The PDK used here is IHP SG13G2 with a modified .lib file: the timing, capacitance and power values were changed, while the .lef, .gds and wire RC files are unchanged. All results below are for the modified .lib, and differ from what the original PDK gives.

### src/rtl/esc_spi_pdi_master.sv
// SPI master for an EtherCAT slave controller PDI: one register read or write per host request.
// Latency: acceptance to rsp_valid = 1 + CS_SETUP + 16*CLK_DIV*bytes + CS_HOLD cycles; bad lengths answer next cycle.
// Backpressure: req_ready only in IDLE with EEPROM loaded; rsp_valid is a one-cycle pulse with no stall.
//
// Ports:
//   clk_clk, reset_reset                 clock and synchronous active-high reset
//   req_valid/req_ready                  request handshake; req_write, req_addr[12:0], req_len[2:0], req_wdata[31:0]
//   rsp_valid, rsp_rdata[31:0], rsp_err  completion pulse, read data (byte 0 in [7:0]), illegal-length flag
//   esc_spi_SCLK/MOSI/MISO/SS_n          SPI mode 3 bus to the ESC
//   esc_eepdone_input_export             asynchronous EEPROM-loaded flag (gates acceptance)
//   esc_spi_sint_export, esc_irq         asynchronous active-low interrupt in, synchronised active-high out
module esc_spi_pdi_master #(
  parameter int CLK_DIV  = 4,
  parameter int CS_SETUP = 2,
  parameter int CS_HOLD  = 2,
  parameter int IDLE_GAP = 4
) (
  input  logic        clk_clk,
  input  logic        reset_reset,
  input  logic        req_valid,
  output logic        req_ready,
  input  logic        req_write,
  input  logic [12:0] req_addr,
  input  logic [2:0]  req_len,
  input  logic [31:0] req_wdata,
  output logic        rsp_valid,
  output logic [31:0] rsp_rdata,
  output logic        rsp_err,
  output logic        esc_spi_SCLK,
  output logic        esc_spi_MOSI,
  input  logic        esc_spi_MISO,
  output logic        esc_spi_SS_n,
  input  logic        esc_eepdone_input_export,
  input  logic        esc_spi_sint_export,
  output logic        esc_irq
);

  localparam logic [2:0] ST_IDLE  = 3'd0;
  localparam logic [2:0] ST_SETUP = 3'd1;
  localparam logic [2:0] ST_SHIFT = 3'd2;
  localparam logic [2:0] ST_HOLD  = 3'd3;
  localparam logic [2:0] ST_GAP   = 3'd4;

  localparam logic [15:0] DIV_LAST   = 16'(CLK_DIV - 1);
  localparam logic [15:0] SETUP_LAST = 16'(CS_SETUP - 1);
  localparam logic [15:0] HOLD_LAST  = 16'(CS_HOLD - 1);
  localparam logic [15:0] GAP_LAST   = 16'(IDLE_GAP - 1);

  // Frame byte idx of the transaction: address/command header, then data or read filler.
  function automatic logic [7:0] frame_byte(input logic [2:0] idx, input logic wr,
                                            input logic [12:0] a, input logic [2:0] len,
                                            input logic [31:0] wd);
    logic [1:0] k;
    k = 2'(idx - 3'd2);
    if (idx == 3'd0)                   frame_byte = a[12:5];
    else if (idx == 3'd1)              frame_byte = {a[4:0], (wr ? 3'b100 : 3'b011)};
    else if (wr)                       frame_byte = wd[{k, 3'b000} +: 8];
    else if (idx == 3'd2)              frame_byte = 8'hFF;              // wait-state byte
    else if (idx == 3'(len + 3'd2))    frame_byte = 8'hFF;              // last read byte ends the access
    else                               frame_byte = 8'h00;
  endfunction

  logic [2:0]  state_q, state_d;
  logic [15:0] cnt_q, cnt_d;
  logic [2:0]  byte_idx_q, byte_idx_d;
  logic [2:0]  bit_idx_q, bit_idx_d;          // 0 = MSB of the current byte
  logic [2:0]  last_byte_q, last_byte_d;
  logic        wr_q, wr_d;
  logic [12:0] addr_q, addr_d;
  logic [2:0]  len_q, len_d;
  logic [31:0] wdata_q, wdata_d;
  logic [31:0] rx_q, rx_d;
  logic        sclk_q, sclk_d;
  logic        ss_n_q, ss_n_d;
  logic        mosi_q, mosi_d;
  logic        rsp_valid_q, rsp_valid_d;
  logic        rsp_err_q, rsp_err_d;
  logic [31:0] rsp_rdata_q, rsp_rdata_d;
  logic        eep_meta_q, eep_meta_d, eep_sync_q, eep_sync_d;
  logic        sint_meta_q, sint_meta_d, sint_sync_q, sint_sync_d;

  logic [2:0]  nxt_byte, nxt_bit;
  logic [7:0]  nxt_frame_byte;
  logic [4:0]  rx_bit;
  logic        last_bit;

  assign req_ready    = (state_q == ST_IDLE) && eep_sync_q;
  assign rsp_valid    = rsp_valid_q;
  assign rsp_err      = rsp_err_q;
  assign rsp_rdata    = rsp_rdata_q;
  assign esc_spi_SCLK = sclk_q;
  assign esc_spi_MOSI = mosi_q;
  assign esc_spi_SS_n = ss_n_q;
  assign esc_irq      = ~sint_sync_q;

  always_comb begin
    state_d     = state_q;
    cnt_d       = cnt_q;
    byte_idx_d  = byte_idx_q;
    bit_idx_d   = bit_idx_q;
    last_byte_d = last_byte_q;
    wr_d        = wr_q;
    addr_d      = addr_q;
    len_d       = len_q;
    wdata_d     = wdata_q;
    rx_d        = rx_q;
    sclk_d      = sclk_q;
    ss_n_d      = ss_n_q;
    mosi_d      = mosi_q;
    rsp_valid_d = 1'b0;
    rsp_err_d   = 1'b0;
    rsp_rdata_d = rsp_rdata_q;
    eep_meta_d  = esc_eepdone_input_export;
    eep_sync_d  = eep_meta_q;
    sint_meta_d = esc_spi_sint_export;
    sint_sync_d = sint_meta_q;

    nxt_bit        = bit_idx_q + 3'd1;
    nxt_byte       = (bit_idx_q == 3'd7) ? byte_idx_q + 3'd1 : byte_idx_q;
    nxt_frame_byte = frame_byte(nxt_byte, wr_q, addr_q, len_q, wdata_q);
    rx_bit         = {2'(byte_idx_q - 3'd3), ~bit_idx_q};
    last_bit       = (byte_idx_q == last_byte_q) && (bit_idx_q == 3'd7);

    case (state_q)
      ST_IDLE: begin
        if (req_valid && req_ready) begin
          wr_d    = req_write;
          addr_d  = req_addr;
          len_d   = req_len;
          wdata_d = req_wdata;
          if (req_len >= 3'd1 && req_len <= 3'd4) begin
            state_d     = ST_SETUP;
            ss_n_d      = 1'b0;
            mosi_d      = req_addr[12];        // first bit presented together with SS_n
            cnt_d       = '0;
            byte_idx_d  = '0;
            bit_idx_d   = '0;
            last_byte_d = req_write ? req_len + 3'd1 : req_len + 3'd2;
            rx_d        = '0;
          end else begin
            rsp_valid_d = 1'b1;
            rsp_err_d   = 1'b1;
            rsp_rdata_d = '0;
          end
        end
      end
      ST_SETUP: begin
        if (cnt_q == SETUP_LAST) begin
          state_d = ST_SHIFT;
          sclk_d  = 1'b0;
          cnt_d   = '0;
        end else begin
          cnt_d = cnt_q + 16'd1;
        end
      end
      ST_SHIFT: begin
        // First cycle of the high phase is the MISO sample point; header and wait bytes are dropped.
        if (sclk_q && cnt_q == 16'd0 && !wr_q && byte_idx_q >= 3'd3)
          rx_d[rx_bit] = esc_spi_MISO;
        if (cnt_q != DIV_LAST) begin
          cnt_d = cnt_q + 16'd1;
        end else begin
          cnt_d = '0;
          if (!sclk_q) begin
            sclk_d = 1'b1;
          end else if (last_bit) begin
            state_d = ST_HOLD;                 // SCLK parks high
          end else begin
            sclk_d     = 1'b0;
            byte_idx_d = nxt_byte;
            bit_idx_d  = nxt_bit;
            mosi_d     = nxt_frame_byte[~nxt_bit];
          end
        end
      end
      ST_HOLD: begin
        if (cnt_q == HOLD_LAST) begin
          state_d     = ST_GAP;
          ss_n_d      = 1'b1;
          mosi_d      = 1'b1;
          rsp_valid_d = 1'b1;
          rsp_rdata_d = rx_q;                  // stays zero for writes
          cnt_d       = '0;
        end else begin
          cnt_d = cnt_q + 16'd1;
        end
      end
      ST_GAP: begin
        if (cnt_q == GAP_LAST) begin
          state_d = ST_IDLE;
          cnt_d   = '0;
        end else begin
          cnt_d = cnt_q + 16'd1;
        end
      end
      default: begin
        state_d = ST_GAP;
        cnt_d   = '0;
      end
    endcase
  end

  always_ff @(posedge clk_clk) begin
    if (reset_reset) begin
      state_q     <= ST_GAP;
      cnt_q       <= '0;
      byte_idx_q  <= '0;
      bit_idx_q   <= '0;
      last_byte_q <= '0;
      wr_q        <= 1'b0;
      addr_q      <= '0;
      len_q       <= '0;
      wdata_q     <= '0;
      rx_q        <= '0;
      sclk_q      <= 1'b1;
      ss_n_q      <= 1'b1;
      mosi_q      <= 1'b1;
      rsp_valid_q <= 1'b0;
      rsp_err_q   <= 1'b0;
      rsp_rdata_q <= '0;
      eep_meta_q  <= 1'b0;
      eep_sync_q  <= 1'b0;
      sint_meta_q <= 1'b1;                     // inactive level, so esc_irq reads 0
      sint_sync_q <= 1'b1;
    end else begin
      state_q     <= state_d;
      cnt_q       <= cnt_d;
      byte_idx_q  <= byte_idx_d;
      bit_idx_q   <= bit_idx_d;
      last_byte_q <= last_byte_d;
      wr_q        <= wr_d;
      addr_q      <= addr_d;
      len_q       <= len_d;
      wdata_q     <= wdata_d;
      rx_q        <= rx_d;
      sclk_q      <= sclk_d;
      ss_n_q      <= ss_n_d;
      mosi_q      <= mosi_d;
      rsp_valid_q <= rsp_valid_d;
      rsp_err_q   <= rsp_err_d;
      rsp_rdata_q <= rsp_rdata_d;
      eep_meta_q  <= eep_meta_d;
      eep_sync_q  <= eep_sync_d;
      sint_meta_q <= sint_meta_d;
      sint_sync_q <= sint_sync_d;
    end
  end

endmodule

### config.mk
export PLATFORM = ihp-sg13g2
export DESIGN_NAME = esc_spi_pdi_master
export DESIGN_NICKNAME = d
export VERILOG_FILES = /design/src/rtl/esc_spi_pdi_master.sv
export SDC_FILE = /design/constraint.sdc
export NUM_CORES = 1
export LEC_CHECK = 0
export ABC_AREA = 1
export BUFFER_PORTS_ARGS = -buffer_cell sg13g2_buf_2
export CAP_MARGIN = 20
export CORE_ASPECT_RATIO = 0.8
export CORE_MARGIN = 30
export CORE_UTILIZATION = 40
export CTS_CLUSTER_SIZE = 6
export DETAILED_ROUTE_END_ITERATION = 10
export GPL_TIMING_DRIVEN = 0
export LIB_FILES = /design/modified/sg13g2_stdcell_typ_1p20V_25C.lib
export RECOVER_POWER = 50
export SYNTH_ARGS = -nofsm -noshare
export SYNTH_HDL_FRONTEND = slang
export SYNTH_SLANG_ARGS = --single-unit
### constraint.sdc
create_clock -name clk_clk -period 1.4 [get_ports clk_clk]
set_clock_uncertainty 0.05 [all_clocks]
set_input_delay 0.07 -clock clk_clk [delete_from_list [all_inputs] [get_ports clk_clk]]
set_output_delay 0.07 -clock clk_clk [all_outputs]
set_load 0.01 [all_outputs]
### ihp-sg13g2_excerpts/config.mk
# Excerpt of ihp-sg13g2/config.mk
# The design's config.mk overrides what is set with ?=.
export DONT_USE_CELLS += \
sg13g2_lgcp_1 \
sg13g2_sighold \
sg13g2_slgcp_1 \
sg13g2_dfrbp_2
export IO_PLACER_V ?= Metal2
export IO_PLACER_H ?= Metal3
export CORE_MARGIN ?= 17.5
export PLACE_DENSITY ?= 0.65
export MIN_ROUTING_LAYER    ?= Metal2
export MAX_ROUTING_LAYER    ?= Metal5
### ihp-sg13g2_excerpts/tech.lef
# Excerpt of ihp-sg13g2/lef/sg13g2_tech.lef
LAYER Metal2
  TYPE ROUTING ;
  DIRECTION VERTICAL ;
  PITCH 0.48 ;
  WIDTH 0.20 ;
END Metal2
LAYER Metal3
  TYPE ROUTING ;
  DIRECTION HORIZONTAL ;
  PITCH 0.42 ;
  WIDTH 0.20 ;
END Metal3
LAYER Metal4
  TYPE ROUTING ;
  DIRECTION VERTICAL ;
  PITCH 0.48 ;
  WIDTH 0.20 ;
END Metal4
LAYER Metal5
  TYPE ROUTING ;
  DIRECTION HORIZONTAL ;
  PITCH 0.42 ;
  WIDTH 0.20 ;
END Metal5
# Excerpt of ihp-sg13g2/lef/sg13g2_stdcell.lef
SITE CoreSite
  CLASS CORE ;
  SIZE 0.48 BY 3.78 ;
END CoreSite
### ihp-sg13g2_excerpts/setRC.tcl
# Excerpt of ihp-sg13g2/setRC.tcl
# Resistance in kohm and capacitance in pF, per um of wire. Final timing uses extracted values instead.
set_layer_rc -layer Metal2 -resistance 2.53519E-03 -capacitance 1.69121E-04
set_layer_rc -layer Metal3 -resistance 1.54329E-03 -capacitance 1.82832E-04
set_layer_rc -layer Metal4 -resistance 6.31424E-04 -capacitance 1.66454E-04
set_layer_rc -layer Metal5 -resistance 6.84051E-04 -capacitance 8.57431E-05
set_wire_rc -signal -resistance 2.07259E-03 -capacitance 1.73072E-04
set_wire_rc -clock -resistance 2.48603E-03 -capacitance 1.44812E-04
### ihp-sg13g2_excerpts/modified/cells.lib
/* Modified .lib (not the original IHP SG13G2 values) */
/* An excerpt, not the whole library; the values are the modified ones that the flow read. Cells:
   for some kinds of gate, the type with the most instances after synthesis of run 1. Some cells of
   the worst setup path after synthesis of run 1 are included. Delay tables are given for some arcs
   of that path, cut to the rows and columns near its slews and loads. Further tables are examples,
   with their first few index points only. Everything else is left out. */
/* /design/modified/sg13g2_stdcell_typ_1p20V_25C.lib (modified) */
library (sg13g2_stdcell_typ_1p20V_25C) {
  delay_model : table_lookup;
  capacitive_load_unit (1,pf);
  leakage_power_unit : "1pW";
  time_unit : "1ns";
  voltage_unit : "1V";
  input_threshold_pct_fall : 50;
  input_threshold_pct_rise : 50;
  nom_voltage : 1.2;
  output_threshold_pct_fall : 50;
  output_threshold_pct_rise : 50;
  slew_lower_threshold_pct_fall : 20;
  slew_lower_threshold_pct_rise : 20;
  slew_upper_threshold_pct_fall : 80;
  slew_upper_threshold_pct_rise : 80;
  power_lut_template (POWER_7x7ds1) {
    variable_1 : input_transition_time;
    variable_2 : total_output_net_capacitance;
  }
  lu_table_template (TIMING_DELAY_7x7ds1) {
    variable_1 : input_net_transition;
    variable_2 : total_output_net_capacitance;
  }
  power_lut_template (passive_POWER_7x1ds1) {
    variable_1 : input_transition_time;
  }
  cell (sg13g2_a21oi_1) {
    area : 9.072;
    cell_leakage_power : 119.056;
    pin (Y) {
      direction : "output";
      function : "!((A1*A2)+B1)";
      timing () {
        related_pin : "A1";
        timing_sense : negative_unate;
        timing_type : combinational;
        cell_rise (TIMING_DELAY_7x7ds1) {
          index_1 ("0.0186, 0.0966");
          index_2 ("0.001, 0.0234");
          values ( \
            "0.0478484, 0.182277", \
            "0.0741008, 0.215385" \
          );
        }
      }
    }
    pin (A1) {
      direction : "input";
      capacitance : 0.00379754;
    }
    pin (A2) {
      direction : "input";
      capacitance : 0.00384236;
    }
    pin (B1) {
      direction : "input";
      capacitance : 0.00362665;
    }
  }
  cell (sg13g2_and2_1) {
    area : 9.072;
    cell_leakage_power : 188.526;
    pin (X) {
      direction : "output";
      function : "(A*B)";
      timing () {
        related_pin : "A";
        timing_sense : positive_unate;
        timing_type : combinational;
        cell_rise (TIMING_DELAY_7x7ds1) {
          index_1 ("0.0186, 0.0966");
          index_2 ("0.001, 0.0234, 0.039");
          values ( \
            "0.0417674, 0.0851017, 0.112635", \
            "0.0620469, 0.105994, 0.133479" \
          );
        }
      }
    }
    pin (A) {
      direction : "input";
      capacitance : 0.00266969;
    }
    pin (B) {
      direction : "input";
      capacitance : 0.00266293;
    }
  }
  cell (sg13g2_buf_1) {
    area : 7.2576;
    cell_leakage_power : 109.214;
    pin (X) {
      direction : "output";
      function : "A";
    }
    pin (A) {
      direction : "input";
      capacitance : 0.0026029;
    }
  }
  cell (sg13g2_buf_8) {
    area : 23.5872;
    pin (X) {
      direction : "output";
      function : "A";
      timing () {
        related_pin : "A";
        timing_sense : positive_unate;
        timing_type : combinational;
        cell_fall (TIMING_DELAY_7x7ds1) {
          index_1 ("0.0186, 0.0966");
          index_2 ("0.001, 0.1872");
          values ( \
            "0.0504326, 0.102867", \
            "0.0801584, 0.133561" \
          );
        }
      }
    }
    pin (A) {
      direction : "input";
      capacitance : 0.00985065;
    }
  }
  cell (sg13g2_dfrbpq_1) {
    area : 48.9888;
    cell_leakage_power : 362.466;
    pin (Q) {
      direction : "output";
      function : "IQ";
      timing () {
        related_pin : "CLK";
        timing_sense : non_unate;
        timing_type : rising_edge;
        cell_fall (TIMING_DELAY_7x7ds1) {
          index_1 ("0.0186, 0.0966, 0.174");
          index_2 ("0.001, 0.0234, 0.039");
          values ( \
            "0.0848568, 0.115015, 0.134052", \
            "0.105542, 0.135769, 0.154882", \
            "0.119447, 0.149659, 0.16875" \
          );
        }
      }
    }
    pin (CLK) {
      direction : "input";
      capacitance : 0.00235423;
      internal_power () {
        rise_power (passive_POWER_7x1ds1) {
          index_1 ("0.0186, 0.0966");
          values ( \
            "0.0178958, 0.01727" \
          );
        }
      }
    }
    pin (D) {
      direction : "input";
      capacitance : 0.00120668;
    }
    pin (RESET_B) {
      direction : "input";
      capacitance : 0.00432366;
    }
    ff (IQ,IQN) {
      clear : "RESET_B'";
      clocked_on : "CLK";
      next_state : "D";
    }
  }
  cell (sg13g2_inv_1) {
    area : 5.4432;
    cell_leakage_power : 80.0141;
    pin (Y) {
      direction : "output";
      function : "!(A)";
    }
    pin (A) {
      direction : "input";
      capacitance : 0.00237998;
    }
  }
  cell (sg13g2_inv_2) {
    area : 7.2576;
    pin (Y) {
      direction : "output";
      function : "!(A)";
      timing () {
        related_pin : "A";
        timing_sense : negative_unate;
        timing_type : combinational;
        cell_rise (TIMING_DELAY_7x7ds1) {
          index_1 ("0.0186, 0.0966, 0.174");
          index_2 ("0.001, 0.0468");
          values ( \
            "0.0105503, 0.0497382", \
            "0.0198615, 0.0747624", \
            "0.0243826, 0.0944619" \
          );
        }
      }
    }
    pin (A) {
      direction : "input";
      capacitance : 0.00471015;
    }
  }
  cell (sg13g2_nand2_1) {
    area : 7.2576;
    cell_leakage_power : 54.4346;
    pin (Y) {
      direction : "output";
      function : "!(A*B)";
      timing () {
        related_pin : "A";
        timing_sense : negative_unate;
        timing_type : combinational;
        cell_rise (TIMING_DELAY_7x7ds1) {
          index_1 ("0.0186, 0.0966, 0.174");
          index_2 ("0.001, 0.0234");
          values ( \
            "0.0154482, 0.059065", \
            "0.0297198, 0.0880688", \
            "0.0368419, 0.111049" \
          );
        }
      }
    }
    pin (A) {
      direction : "input";
      capacitance : 0.00349198;
    }
    pin (B) {
      direction : "input";
      capacitance : 0.00360353;
    }
  }
  cell (sg13g2_nor2_1) {
    area : 7.2576;
    cell_leakage_power : 101.996;
    pin (Y) {
      direction : "output";
      function : "!(A+B)";
      internal_power () {
        related_pin : "B";
        rise_power (POWER_7x7ds1) {
          index_1 ("0.0186, 0.0966, 0.174");
          index_2 ("0.001, 0.0234, 0.039");
          values ( \
            "0.00311319, 0.00369548, 0.00369898", \
            "0.00299693, 0.00334247, 0.00339197", \
            "0.00321169, 0.00331164, 0.00333818" \
          );
        }
      }
    }
    pin (A) {
      direction : "input";
      capacitance : 0.00261498;
    }
    pin (B) {
      direction : "input";
      capacitance : 0.00251039;
    }
  }
  cell (sg13g2_nor2b_2) {
    area : 12.7008;
    pin (Y) {
      direction : "output";
      function : "!(A+!B_N)";
      timing () {
        related_pin : "A";
        timing_sense : negative_unate;
        timing_type : combinational;
        cell_fall (TIMING_DELAY_7x7ds1) {
          index_1 ("0.0186, 0.0966");
          index_2 ("0.001, 0.0468");
          values ( \
            "0.0122318, 0.0464893", \
            "0.0239703, 0.0746713" \
          );
        }
      }
    }
    pin (A) {
      direction : "input";
      capacitance : 0.00487762;
    }
    pin (B_N) {
      direction : "input";
      capacitance : 0.0023052;
    }
  }
  cell (sg13g2_o21ai_1) {
    area : 9.072;
    cell_leakage_power : 112.71;
    pin (Y) {
      direction : "output";
      function : "!((A1+A2)*B1)";
      timing () {
        related_pin : "A2";
        timing_sense : negative_unate;
        timing_type : combinational;
        cell_rise (TIMING_DELAY_7x7ds1) {
          index_1 ("0.0186, 0.0966");
          index_2 ("0.001, 0.0234, 0.039");
          values ( \
            "0.0315813, 0.116837, 0.174817", \
            "0.0474646, 0.136076, 0.194247" \
          );
        }
      }
      internal_power () {
        related_pin : "B1";
        rise_power (POWER_7x7ds1) {
          index_1 ("0.0186, 0.0966, 0.174");
          index_2 ("0.001, 0.0234, 0.039");
          values ( \
            "0.00236481, 0.00308194, 0.00307129", \
            "0.00215065, 0.00275236, 0.00280677", \
            "0.0023577, 0.00255036, 0.00274077" \
          );
        }
      }
    }
    pin (A1) {
      direction : "input";
      capacitance : 0.00370871;
    }
    pin (A2) {
      direction : "input";
      capacitance : 0.00367466;
    }
    pin (B1) {
      direction : "input";
      capacitance : 0.00353059;
    }
  }
  cell (sg13g2_or4_1) {
    area : 14.5152;
    cell_leakage_power : 132.797;
    pin (X) {
      direction : "output";
      function : "(A+B+C+D)";
      timing () {
        related_pin : "A";
        timing_sense : positive_unate;
        timing_type : combinational;
        cell_rise (TIMING_DELAY_7x7ds1) {
          index_1 ("0.0186, 0.0966, 0.174");
          index_2 ("0.001, 0.0234, 0.039");
          values ( \
            "0.041881, 0.0850584, 0.112453", \
            "0.0685906, 0.111673, 0.139077", \
            "0.0870474, 0.130896, 0.1582" \
          );
        }
      }
    }
    pin (A) {
      direction : "input";
      capacitance : 0.00328657;
    }
    pin (B) {
      direction : "input";
      capacitance : 0.00317138;
    }
    pin (C) {
      direction : "input";
      capacitance : 0.00312978;
    }
    pin (D) {
      direction : "input";
      capacitance : 0.00302551;
    }
  }
  cell (sg13g2_tiehi) {
    area : 7.2576;
    cell_leakage_power : 50.5175;
    pin (L_HI) {
      direction : "output";
      function : "1";
    }
  }
  cell (sg13g2_xnor2_1) {
    area : 14.5152;
    cell_leakage_power : 146.075;
    pin (Y) {
      direction : "output";
      function : "!(A^B)";
      timing () {
        related_pin : "A";
        timing_sense : non_unate;
        timing_type : combinational;
        cell_rise (TIMING_DELAY_7x7ds1) {
          index_1 ("0.0186, 0.0966, 0.174");
          index_2 ("0.001, 0.0234");
          values ( \
            "0.0538521, 0.184551", \
            "0.0811184, 0.216397", \
            "0.0980567, 0.243903" \
          );
        }
      }
    }
    pin (A) {
      direction : "input";
      capacitance : 0.00539692;
    }
    pin (B) {
      direction : "input";
      capacitance : 0.00488478;
    }
  }
}
The following results are with the modified .lib, not the original.
==> After elaboration in Yosys (flattened, before gate mapping) <==
Cells that the tools add are included.
{ "classes": {"n_shift": 1, "n_mux": 65, "order_cmp": 6, "reduce_logical": 28, "n_eq_ne": 23, "addsub": 8, "bitwise": 4} }
{ "ops": {"columns": ["operator", "n"], "rows": [
  ["32-bit two-way mux", 6],
  ["32-bit case mux with 2 select lines", 2],
  ["16-bit two-way mux", 5],
  ["16-bit case mux with 4 select lines", 1],
  ["3-bit two-way mux", 19],
  ["8-bit two-way mux", 5],
  ["32-bit bitwise mux", 1],
  ["32-bit by 6-bit variable part select with 8-bit output", 1],
  ["2-bit inequality test, second input constant", 9],
  ["1-bit two-way mux", 17],
  ["16-bit by 1-bit adder with 16-bit output, second input constant", 1],
  ["16-bit by 1-bit equality test with 1-bit output, second input constant", 1],
  ["16-bit by 2-bit equality test with 1-bit output, second input constant", 1],
  ["16-bit logical NOT", 1],
  ["16-bit by 2-bit inequality test with 1-bit output, second input constant", 1],
  ["3-bit case mux with 5 select lines", 1],
  ["3-bit case mux with 2 select lines", 2],
  ["4-bit AND reduction", 3],
  ["3-bit by 1-bit adder with 3-bit output, second input constant", 3],
  ["3-bit by 2-bit equality test with 1-bit output, second input constant", 3],
  ["1-bit logical AND", 8],
  ["8-bit AND reduction", 1],
  ["7-bit AND reduction", 1],
  ["3-bit by 2-bit adder with 3-bit output, second input constant", 2],
  ["other kinds (25)", 40]
]} }
{ "totals": {"output_inout_bits": 39, "word_cells": 155, "register_bits": 150, "input_bits": 55} }

==> Logic depth before layout (Yosys ltp) <==
Gate-level depths: netlist of run 1.
{ "logic_depth": {"word_depth": 14, "mapped_depth": 22, "depth_no_buf": 20} }

==> Worst setup path after synthesis of run 1 <==
No wires, ideal clock.
{ "synth_timing": {"kind": "register to register", "startpoint": "register bit_idx_q[2]", "endpoint": "register mosi_q, in the netlist esc_spi_MOSI", "stages_incl_launch_ff": 22, "setup_slack_ns": 0.499, "required_time_ns": 1.286, "n_path_buf": 3, "setup_ns": 0.064, "t_arrival_ns": 0.787, "synth_period_minus_slack_ns": 0.901, "cell_sequence": "dfrbpq_1 > buf_8 > inv_2 > nor2_2 > nor2_1 > nor2_2 > buf_8 > buf_8 > o21ai_1 > nand2_1 > nand2_1 > nand2_1 > nor2_1 > nor2b_1 > nor2_1 > nor2b_2 > nor2b_2 > nor2b_2 > nor2b_2 > nor2b_2 > nor2b_2 > o21ai_1"} }
{ "synth_between": {"elab_chain_len": 14, "elab_cells_between_ends": 24, "classes_between": "add/sub (2); eq/ne (5); shift (1); mux (12); bitwise (1); reduce/logical (3)"} }
{ "synth_rtl": {"columns": ["element", "line", "text"], "rows": [
  ["start: declaration", "66", "logic [2:0] bit_idx_q, bit_idx_d;"],
  ["start signal: assignment", "229", "bit_idx_q <= bit_idx_d;"],
  ["parallel branches: the longest is 14 deep, another holds 2-bit subtractor", null, null],
  ["end signal: assignment", "238", "mosi_q <= mosi_d;"],
  ["end: declaration", "75", "logic mosi_q, mosi_d;"]
]} }
Several ways; the timed one is not identified. The select of a mux whose other input is x is not followed.
A chain may end at the register's enable or synchronous reset.

==> Use of the excerpt's cells after synthesis of run 1 <==
{ "synth_cells_by_type": {"columns": ["cell", "n", "total_area_um2"], "rows": [
  ["dfrbpq_1", 150, 7348.3],
  ["nor2_1", 138, 1001.5],
  ["inv_1", 137, 745.7],
  ["o21ai_1", 114, 1034.2],
  ["a21oi_1", 72, 653.2],
  ["nand2_1", 65, 471.7],
  ["buf_1", 38, 275.8],
  ["buf_8", 11, 259.5],
  ["nor2b_2", 6, 76.2],
  ["inv_2", 6, 43.5],
  ["xnor2_1", 5, 72.6],
  ["and2_1", 3, 27.2],
  ["or4_1", 1, 14.5],
  ["tiehi", 1, 7.3],
  ["types not in the excerpt (15)", 232, 2435.3],
  ["total", 979, 14466.6]
]} }

==> Worst setup path after synthesis of run 1, arc by arc <==
No wires, ideal clock.
{ "synth_launch": {"kind": "register to register", "launch_clk_at_ns": 0.0000} }
{ "synth_path_arcs": {"columns": ["cell", "arc", "edges", "input_slew_ns", "load_pF", "arc_delay_ns", "t_out_ns"], "rows": [
  ["dfrbpq_1", "CLK to Q", "rise to fall", 0.0000, 0.0097, 0.0916, 0.0916],
  ["buf_8", "A to X", "fall to fall", 0.0217, 0.0255, 0.0585, 0.1501],
  ["inv_2", "A to Y", "fall to rise", 0.0202, 0.0263, 0.0326, 0.1827],
  ["nor2_2", "A to Y", "rise to fall", 0.0354, 0.0075, 0.0232, 0.2059],
  ["nor2_1", "B to Y", "fall to rise", 0.0158, 0.0126, 0.0629, 0.2688],
  ["nor2_2", "B to Y", "rise to fall", 0.0742, 0.0143, 0.0357, 0.3045],
  ["buf_8", "A to X", "fall to fall", 0.0265, 0.0385, 0.0640, 0.3685],
  ["buf_8", "A to X", "fall to fall", 0.0241, 0.0334, 0.0617, 0.4302],
  ["o21ai_1", "A2 to Y", "fall to rise", 0.0225, 0.0038, 0.0429, 0.4730],
  ["nand2_1", "B to Y", "rise to fall", 0.0401, 0.0034, 0.0356, 0.5086],
  ["nand2_1", "A to Y", "fall to rise", 0.0232, 0.0035, 0.0213, 0.5300],
  ["nand2_1", "A to Y", "rise to fall", 0.0264, 0.0026, 0.0268, 0.5568],
  ["nor2_1", "A to Y", "fall to rise", 0.0199, 0.0026, 0.0315, 0.5882],
  ["nor2b_1", "A to Y", "rise to fall", 0.0244, 0.0024, 0.0164, 0.6047],
  ["nor2_1", "B to Y", "fall to rise", 0.0138, 0.0050, 0.0351, 0.6398],
  ["nor2b_2", "A to Y", "rise to fall", 0.0364, 0.0047, 0.0180, 0.6578],
  ["nor2b_2", "A to Y", "fall to rise", 0.0159, 0.0050, 0.0256, 0.6834],
  ["nor2b_2", "A to Y", "rise to fall", 0.0242, 0.0047, 0.0160, 0.6994],
  ["nor2b_2", "A to Y", "fall to rise", 0.0154, 0.0050, 0.0255, 0.7248],
  ["nor2b_2", "A to Y", "rise to fall", 0.0244, 0.0047, 0.0160, 0.7408],
  ["nor2b_2", "A to Y", "fall to rise", 0.0165, 0.0039, 0.0236, 0.7645],
  ["o21ai_1", "A2 to Y", "rise to fall", 0.0218, 0.0012, 0.0222, 0.7867]
]} }
{ "synth_capture": {"t_arrival_ns": 0.7867, "required_time_ns": 1.2860, "setup_slack_ns": 0.4993} }

The following results are with the modified .lib, not the original.
==> results.sh, run 1 <==
export IMPL_outcome="complete, but fails checks"
export IMPL_violations="fanout limit"
export IMPL_worst_setup_path_type="in -> reg"
export IMPL_root_buffer="buf_8"
export IMPL_end_kind="register"
export IMPL_avgViaCountPerCell=5.25
export IMPL_dieWidth_um=273
export IMPL_grt_use_total=0.0710
export IMPL_die_h_um=230
export IMPL_synthCells=979
export IMPL_clockBufferDepth=3
export IMPL_nWellTaps=0
export IMPL_worstMarginPinSlew_ns=0.260
export IMPL_antenna_cells=0
export IMPL_min_period_ns=1.33
export IMPL_final_cells=1387
export IMPL_cts_sinks=150
export IMPL_drv_slew=0
export IMPL_io_pins=94
export IMPL_firstDrtPassIters=5
export IMPL_netlist_top_cells_area="dfrbpq_1 (51%), o21ai_1 (7.1%), nor2_1 (6.9%)"
export IMPL_hold_path_class="reg -> reg"
export IMPL_slew_headroom=0.896
export IMPL_clk_pin_slew_ns=0.02
export IMPL_wl_um=33500
export IMPL_period_share=0.950
export IMPL_synth_top_area_frac=0.508
export IMPL_rrSetupSlack_ns=0.11
export IMPL_synth_cell_types=29
export IMPL_avgSynthCellArea_um2=14.8
export IMPL_power_density_nw_per_um2=1010
export IMPL_p_leak_nw=978
export IMPL_fmax_mhz=752
export IMPL_cp_arrival_ns=1.52
export IMPL_utilization=0.543
export IMPL_rsz0062_at_grt="no"
export IMPL_start_kind="input pin"
export IMPL_grt_pass1_wl_um=50900
export IMPL_multi_input_area_um2=5640
export IMPL_area_growth_pct=32.5
export IMPL_drtIter0Drc=324
export IMPL_max_cap_viol_count=0
export IMPL_yosys_warnings=1
export IMPL_drv_fanout=1
export IMPL_drive_gt1_frac=0.121
export IMPL_grt_max_degree=17
export IMPL_core_um2=35300
export IMPL_rows=44
export IMPL_gp_congestion=0.507
export IMPL_vias=7285
export IMPL_drc_errors=0
export IMPL_setup_tns_ns=0
export IMPL_hold_viol_final=0
export IMPL_ys_ff_latch=150
export IMPL_path_max_fanout=8
export IMPL_grt_pass1_vias=7529
export IMPL_setup_viol_count_final=0
export IMPL_die_area_um2=62700
export IMPL_seqCellArea_um2=7350
export IMPL_n_fill_cell=2046
export IMPL_start_util=0.410
export IMPL_crit_required_ns=1.59
export IMPL_antenna_left=0
export IMPL_wl_per_cell_um=24.1
export IMPL_insertion_delay_ns=0.31
export IMPL_placement_io_buffers=93
export IMPL_cts_buffers=49
export IMPL_power_total_mw=19.4
export IMPL_irDropWorstVdd_uv=31400
export IMPL_holdWs_ns=0.0961
export IMPL_antenna_found_initial=0
export IMPL_cts_max_level=5
export IMPL_dpl_hpwl_um=25500
export IMPL_dp_cells=1272
export IMPL_yosys_area_top_type="dfrbpq_1"
export IMPL_nets=1434
export IMPL_synth_cell_area_um2=14500
export IMPL_seq_area_frac_synth=0.508
export IMPL_cts_tree="done"
export IMPL_grt_overflow=0
## registers in the layout, summed over array words and instances, names as in the netlist, 3 cells and up
signal       cells
addr_q          13
bit_idx_q        3
byte_idx_q       3
cnt_q           16
last_byte_q      3
len_q            3
rsp_rdata       32
rx_q            32
state_q          3
wdata_q         32
## layout make-up
cell class                 count  share of cell area
buffer                        60              0.0348
clock buffer                  49              0.0785
clock inverter                10             0.00284
inverter                     143              0.0412
multi-input combinational    625               0.295
sequential                   150               0.383
tie                          150              0.0568
timing repair buffer         200               0.108
## synth_stat cells, drive strengths merged
library cell	count
nor4	6
a22oi	39
nand4	3
tiehi	1
nor2	154
a21oi	72
nand3	41
or4	1
xnor2	5
nand2	72
inv	143
nand2b	3
nor2b	28
o21ai	114
nor3	50
and2	3
a21o	32
and3	2
buf	60
dfrbpq	150
## what timing repair did
item	CTS	global route
hold buffers	56	0
hold endpoints to repair	66	0
endpoints found under the setup margin	0	9
resized for setup	0	4
setup buffers	0	0
## path summary, 6_finish.rpt
path,end,cells past startpoint,startpoint
worst max-delay path,last_byte_q[0]$_SDFFE_PP0P_,10,reset_reset
worst min-delay path,eep_sync_q$_SDFF_PP0_,1,eep_meta_q$_SDFF_PP0_
worst max register to register,esc_spi_MOSI$_SDFFE_PP1P_,23,bit_idx_q[2]$_SDFFE_PP0P_
worst min register to register,eep_sync_q$_SDFF_PP0_,1,eep_meta_q$_SDFF_PP0_
## cells in the final DEF, fill, tap and decap left out, drive strengths merged
cell	netlist	routed
xnor2	5	5
inv	143	153
a21o	32	32
nand3	41	41
buf	60	253
nand4	3	3
and2	3	3
nor2	154	154
nand2	72	72
and3	2	2
dfrbpq	150	150
o21ai	114	114
nor3	50	50
dlygate4sd3	0	56
nor4	6	6
tiehi	1	150
a21oi	72	72
a22oi	39	39
nor2b	28	28
or4	1	1
nand2b	3	3
## through the flow
stage | area (µm²) | setup WS [ns]
2_1_floorplan | 15500 | 0.499
3_3_place_gp | 16400 | 0.270
3_5_place_dp | 16800 | -0.00277
4_1_cts | 19200 | 0.00288
5_1_grt | 19200 | 0.00359
6_report | 19200 | 0.0702
## kinds of logic after synthesis
kind of cell | Yosys count | synth area share
AND/OR/NAND/NOR | 363 | 0.212
AO/OA/AOI/OAI | 257 | 0.174
buffers and inverters | 203 | 0.101
flip-flops | 150 | 0.508
XOR/XNOR | 5 | 0.00502
other | 1 | 0.000502
## report_power, final
group / internal, mW / total (mW) / switching [mW]
clock network: 4.86 / 6.42 / 1.55
registers: 9.84 / 9.97 / 0.136
logic: 1.39 / 2.98 / 1.59
## worst max-delay path, stage by stage
cell,delay (ns)
dlygate4sd3_1,0.31
buf_2,0.07
inv_1,0.02
buf_1,0.11
buf_1,0.24
buf_1,0.13
buf_1,0.19
o21ai_1,0.05
nor2_1,0.04
dlygate4sd3_1,0.28
## routing by layer
metal	GRT usage	wire [µm]
Metal2	0.161	16700
Metal3	0.126	16200
Metal4	0.000139	617
Metal5	0	29
Note: power is estimated with default switching activity, not from simulation.
==> inputs of run 2 (changes only) <==
--- a/config.mk
+++ b/config.mk
@@ -10,11 +10,12 @@
 export CAP_MARGIN = 20
 export CORE_ASPECT_RATIO = 0.8
 export CORE_MARGIN = 30
-export CORE_UTILIZATION = 40
+export CORE_UTILIZATION = 49
 export CTS_CLUSTER_SIZE = 6
 export DETAILED_ROUTE_END_ITERATION = 10
 export GPL_TIMING_DRIVEN = 0
 export LIB_FILES = /design/modified/sg13g2_stdcell_typ_1p20V_25C.lib
+export PLACE_DENSITY = 0.7
 export RECOVER_POWER = 50
 export SYNTH_ARGS = -nofsm -noshare
 export SYNTH_HDL_FRONTEND = slang
The following results are with the modified .lib, not the original.
==> results.sh, run 2 (synthesis gave the netlist of run 1 again) <==
export IMPL_placement_io_buffers=93
export IMPL_power_total_mw=19.3
export IMPL_cts_max_level=5
export IMPL_path_max_fanout=8
export IMPL_crit_family="simple AND/OR/NAND/NOR gates"
export IMPL_slew_headroom=0.904
export IMPL_cts_tree="done"
export IMPL_clk_pin_slew_ns=0.02
export IMPL_nWellTaps=0
export IMPL_dp_worst_setup_slack_ns=0.00928
export IMPL_vias=7408
export IMPL_antenna_left=0
export IMPL_multi_input_area_um2=5650
export IMPL_clockBufferDepth=3
export IMPL_irDropWorstVdd_uv=42100
export IMPL_cpPeakStageDelay_ns=0.15
export IMPL_wl_per_cell_um=23.5
export IMPL_rsz0062_at_grt="yes"
export IMPL_root_buffer="buf_8"
export IMPL_wl_um=32600
export IMPL_grt_pass1_wl_um=50700
export IMPL_cts_buffers=49
export IMPL_path_buf_inv=4
export IMPL_io_pins=94
export IMPL_hold_viol_final=0
export IMPL_cts_sinks=150
export IMPL_cp_arrival_ns=1.55
export IMPL_drv_fanout=1
export IMPL_end_kind="register"
export IMPL_final_cell_mix="dfrbpq_1 (150), tiehi (150), inv_1 (148)"
export IMPL_max_cap_viol_count=0
export IMPL_grt_use_total=0.0802
export IMPL_area_growth_pct=32.3
export IMPL_drive_gt1_frac=0.118
export IMPL_period_share=0.970
export IMPL_core_um2=29000
export IMPL_grt_max_degree=17
export IMPL_cts_setup_buffers=0
export IMPL_min_period_ns=1.36
export IMPL_p_leak_nw=648
export IMPL_drc_errors=0
export IMPL_hold_path_class="reg -> reg"
export IMPL_rows=40
export IMPL_crit_path_top_delay_cell="buf_1"
export IMPL_worst_setup_path_type="reg -> reg"
export IMPL_violations="fanout limit"
export IMPL_crit_required_ns=1.59
export IMPL_seqCellArea_um2=7350
export IMPL_drv_slew=0
export IMPL_grt_pass1_vias=7788
export IMPL_start_util=0.500
export IMPL_dieWidth_um=252
export IMPL_drtIter0Drc=343
export IMPL_power_density_nw_per_um2=1010
export IMPL_gp_congestion=0.505
export IMPL_firstDrtPassIters=5
export IMPL_insertion_delay_ns=0.30
export IMPL_fmax_mhz=737
export IMPL_die_area_um2=53900
export IMPL_start_kind="register"
export IMPL_setup_viol_count_final=0
export IMPL_antenna_cells=0
export IMPL_path_cells="nand2_1, nor2_2, nor2_1, nor2_2, buf_8, buf_2, buf_8, buf_1, a21oi_1, nor3_1, o21ai_1, o21ai_1, nor2b_2, nor2b_2, nor2b_2, o21ai_1"
export IMPL_grt_overflow=0
export IMPL_outcome="complete, but fails checks"
export IMPL_avgViaCountPerCell=5.34
export IMPL_worst_slack_ns=0.0426
export IMPL_dpl_hpwl_um=24900
export IMPL_die_h_um=214
export IMPL_n_fill_cell=1470
export IMPL_worstMarginPinSlew_ns=0.240
export IMPL_antenna_found_initial=0
export IMPL_nets=1435
[run 2: cell types whose count changed in the layout (fill, tap and decap cells not counted), sizes merged]
cell         change
dlygate4sd3      +1
[run 2: cell type report]
cell class	count	area share
plain buffers	60	0.0331
clock buffers	49	0.0786
clock inverters	10	0.00284
inverters	143	0.0411
multi-input cells	625	0.295
flip-flops and latches	150	0.384
tie cells	150	0.0569
repair buffers	201	0.109
[run 2: worst register-to-register path, stage delays in order (launching register included)]
cell and delay [ns]:
dfrbpq_1 0.13, nand2_1 0.08, nor2_2 0.05, nor2_1 0.05
nor2_2 0.06, buf_8 0.06, buf_2 0.11, buf_8 0.08
buf_1 0.15, a21oi_1 0.14, nor3_1 0.09, o21ai_1 0.04
o21ai_1 0.05, nor2b_2 0.08, nor2b_2 0.02, nor2b_2 0.04
o21ai_1 0.03
[run 2: routing by layer]
layer | track usage | part of all wire | wire (µm)
Metal2 | 0.188 | 0.52 | 16900
Metal3 | 0.137 | 0.46 | 15100
Metal4 | 0.000890 | 0.017 | 569
Metal5 | 0 | 0.00012 | 4
[run 2: path summary, 6_finish.rpt]
| check | from | to | slack, ns | cells after the start |
|---|---|---|---|---|
| setup / recovery | bit_idx_q[0]$_SDFFE_PP0P_ | esc_spi_MOSI$_SDFFE_PP1P_ | 0.04 | 16 |
| hold / removal | sint_meta_q$_SDFF_PP1_ | sint_sync_q$_SDFF_PP1_ | 0.1 | 2 |
| setup reg to reg | bit_idx_q[0]$_SDFFE_PP0P_ | esc_spi_MOSI$_SDFFE_PP1P_ | 0.04 | 16 |
| hold reg to reg | sint_meta_q$_SDFF_PP1_ | sint_sync_q$_SDFF_PP1_ | 0.1 | 2 |
[run 2: metrics by stage]
| step | hold WS, ns | TNS, ns | cell area [µm²] | std cells | utilization |
|---|---|---|---|---|---|
| 6_report | 0.0955 | 0 | 19100 | 1388 | 0.661 |
| 2_1_floorplan | 0.0710 | 0 | 15500 | 1128 | - |
| 4_1_cts | 0.0889 | 0 | 19300 | 1388 | 0.665 |
| 3_3_place_gp | 0.0914 | 0 | 16400 | 1221 | 0.566 |
| 3_5_place_dp | 0.0938 | 0 | 16800 | 1272 | 0.579 |
| 5_1_grt | 0.0885 | -0.123 | 19100 | 1388 | 0.661 |
[run 2: power breakdown]
group          switching (mW)  internal (mW)  total, mW
Combinational            1.58           1.37       2.95
Clock                    1.52           4.86       6.39
Sequential              0.127           9.84       9.96
Total                    3.23           16.1       19.3
[run 2: timing repair]
| item | in CTS | in global routing |
|---|---|---|
| endpoints found under the setup margin | 0 | 9 |
| resized for setup | 0 | 2 |
| hold buffers | 57 | 0 |
| endpoints found under the hold margin | 66 | 0 |
==> inputs of run 3 (changes only) <==
--- a/config.mk
+++ b/config.mk
@@ -6,7 +6,7 @@
 export NUM_CORES = 1
 export LEC_CHECK = 0
 export ABC_AREA = 1
-export BUFFER_PORTS_ARGS = -buffer_cell sg13g2_buf_2
+export BUFFER_PORTS_ARGS = -buffer_cell sg13g2_buf_4
 export CAP_MARGIN = 20
 export CORE_ASPECT_RATIO = 0.8
 export CORE_MARGIN = 30
==> constraint.sdc (replaced) <==
create_clock -name clk_clk -period 1.4 [get_ports clk_clk]
set_clock_uncertainty 0.05 [all_clocks]
set_input_delay 0.35 -clock clk_clk [delete_from_list [all_inputs] [get_ports clk_clk]]
set_output_delay 0.35 -clock clk_clk [all_outputs]
set_load 0.01 [all_outputs]
The following results are with the modified .lib, not the original.
==> results.sh, run 3 (synthesis gave the netlist of run 1 again) <==
export IMPL_final_cells=1331
export IMPL_slew_headroom=0.898
export IMPL_clockBufferDepth=3
export IMPL_cts_sinks=150
export IMPL_max_cap_viol_count=0
export IMPL_wl_um=31000
export IMPL_r2r_end="rsp_rdata[23]$_SDFFE_PP0P_"
export IMPL_power_total_mw=19.2
export IMPL_drv_fanout=1
export IMPL_grt_use_total=0.0766
export IMPL_grt_max_degree=17
export IMPL_die_area_um2=53900
export IMPL_root_buffer="buf_8"
export IMPL_cts_tree="done"
export IMPL_vias=7006
export IMPL_path_max_fanout=8
export IMPL_worst_setup_path_type="reg -> reg"
export IMPL_avgViaCountPerCell=5.26
export IMPL_rrSetupSlack_ns=0.11
export IMPL_antenna_cells=0
export IMPL_cp_arrival_ns=1.48
export IMPL_violations="fanout limit"
export IMPL_drive_gt1_frac=0.125
export IMPL_dpl_hpwl_um=24700
export IMPL_area_growth_pct=28.1
export IMPL_path_common_cell="nor2_1"
export IMPL_min_period_ns=1.29
export IMPL_placement_io_buffers=93
export IMPL_die_h_um=214
export IMPL_rr_worst_depth=11
export IMPL_cpPeakStageDelay_ns=0.18
export IMPL_crit_required_ns=1.58
export IMPL_period_share=0.924
export IMPL_fmax_mhz=773
export IMPL_grt_pass1_wl_um=48500
export IMPL_rows=40
export IMPL_drc_errors=0
export IMPL_clk_pin_slew_ns=0.02
export IMPL_power_density_nw_per_um2=1040
export IMPL_n_fill_cell=1505
export IMPL_holdBufCountCts=0
export IMPL_worstMarginPinSlew_ns=0.256
export IMPL_dpl_cell_area_um2=17300
export IMPL_setup_viol_count_final=0
export IMPL_end_kind="register"
export IMPL_cts_buffers=49
export IMPL_hold_viol_final=0
export IMPL_core_um2=29000
export IMPL_hold_path_class="reg -> reg"
export IMPL_grt_overflow=0
export IMPL_drv_slew=0
export IMPL_final_cell_mix="dfrbpq_1 (150), tiehi (150), inv_1 (148)"
export IMPL_start_kind="register"
export IMPL_p_leak_nw=671
export IMPL_hold_end="eep_sync_q$_SDFF_PP0_"
export IMPL_whs_path_depth=1
export IMPL_insertion_delay_ns=0.30
export IMPL_firstDrtPassIters=4
export IMPL_dieWidth_um=252
export IMPL_cts_max_level=5
export IMPL_min_from="eep_meta_q$_SDFF_PP0_"
export IMPL_drtIter0Drc=319
export IMPL_path_cells="nor4_1, nand4_1, nor3_2, nor2b_1, nor2_1, buf_4, nor2_1, inv_1, buf_8, buf_1, o21ai_1"
export IMPL_rsz0062_at_grt="no"
export IMPL_io_pins=94
export IMPL_nWellTaps=0
export IMPL_outcome="complete, but fails checks"
export IMPL_gp_congestion=0.503
export IMPL_dp_cells=1272
export IMPL_antenna_found_initial=0
export IMPL_r2r_start="cnt_q[12]$_SDFFE_PP0P_"
export IMPL_start_util=0.500
export IMPL_nets=1378
export IMPL_grt_pass1_vias=7474
export IMPL_setup_tns_ns=0
export IMPL_wl_per_cell_um=23.3
export IMPL_fin_area_um2=18500
export IMPL_antenna_left=0
export IMPL_utilization=0.640
export IMPL_crit_path_top_delay_cell="nand4_1"
export IMPL_irDropWorstVdd_uv=31800
-- run 3: timing repair --
action	CTS	global route
hold endpoints to repair	0	0
gates resized for setup	0	3
setup buffers	0	0
setup endpoints to repair	0	9
-- run 3: per-stage QoR --
| stage | hold WS, ns | setup slack [ns] |
|---|---|---|
| 2_1_floorplan | 0.0847 | 0.296 |
| 3_3_place_gp | 0.0906 | 0.0991 |
| 3_5_place_dp | 0.0913 | -0.109 |
| 4_1_cts | 0.0653 | 0.0293 |
| 5_1_grt | 0.0709 | 0.00913 |
| 6_report | 0.0940 | 0.106 |
-- run 3: how the worst max path moves through the flow --
| stage | end | startpoint | depth (start not counted) |
|---|---|---|---|
| finish | rsp_rdata[23]$_SDFFE_PP0P_ | cnt_q[12]$_SDFFE_PP0P_ | 11 |
| global route | rsp_rdata[20]$_SDFFE_PP0P_ | cnt_q[12]$_SDFFE_PP0P_ | 11 |
| CTS | esc_spi_MOSI$_SDFFE_PP1P_ | bit_idx_q[0]$_SDFFE_PP0P_ | 22 |
| detailed placement | cnt_q[12]$_SDFFE_PP0P_ | req_len[1] | 14 |
| global placement | rx_q[26]$_SDFFE_PP0P_ | req_len[1] | 14 |
| floorplan | rx_q[16]$_SDFFE_PP0P_ | req_len[1] | 13 |
-- run 3: worst max-delay path, delay by kind of cell, from the launching register on --
kind | cells | cell delay [ns]
AOI/OAI and AO/OA | 1 | 0.06
buffers and inverters | 4 | 0.39
DFF | 1 | 0.11
and+or+nand+nor | 6 | 0.62
-- run 3: cell type report --
class                           instances  area [µm²]  area share
Multi-Input combinational cell        625        5650       0.305
Timing Repair Buffer                  144        1440      0.0774
Tie cell                              150        1090      0.0587
Inverter                              143         787      0.0425
Sequential cell                       150        7350       0.396
Clock buffer                           49        1500      0.0811
Clock inverter                         10        54.4     0.00294
Buffer                                 60         668      0.0360
-- run 3: where the power goes --
part | total (mW) | internal (mW) | switching [mW]
registers | 9.96 | 9.84 | 0.127
clock network | 6.37 | 4.86 | 1.50
logic | 2.88 | 1.33 | 1.55
total | 19.2 | 16.0 | 3.18
-- run 3: metal layers --
layer / track usage / wire length [µm] / vias up
Metal1: - / - / 3879
Metal4: 0 / 680 / 4
Metal2: 0.181 / 15800 / 3007
Metal3: 0.131 / 14500 / 116
Metal5: 0 / 8 / -
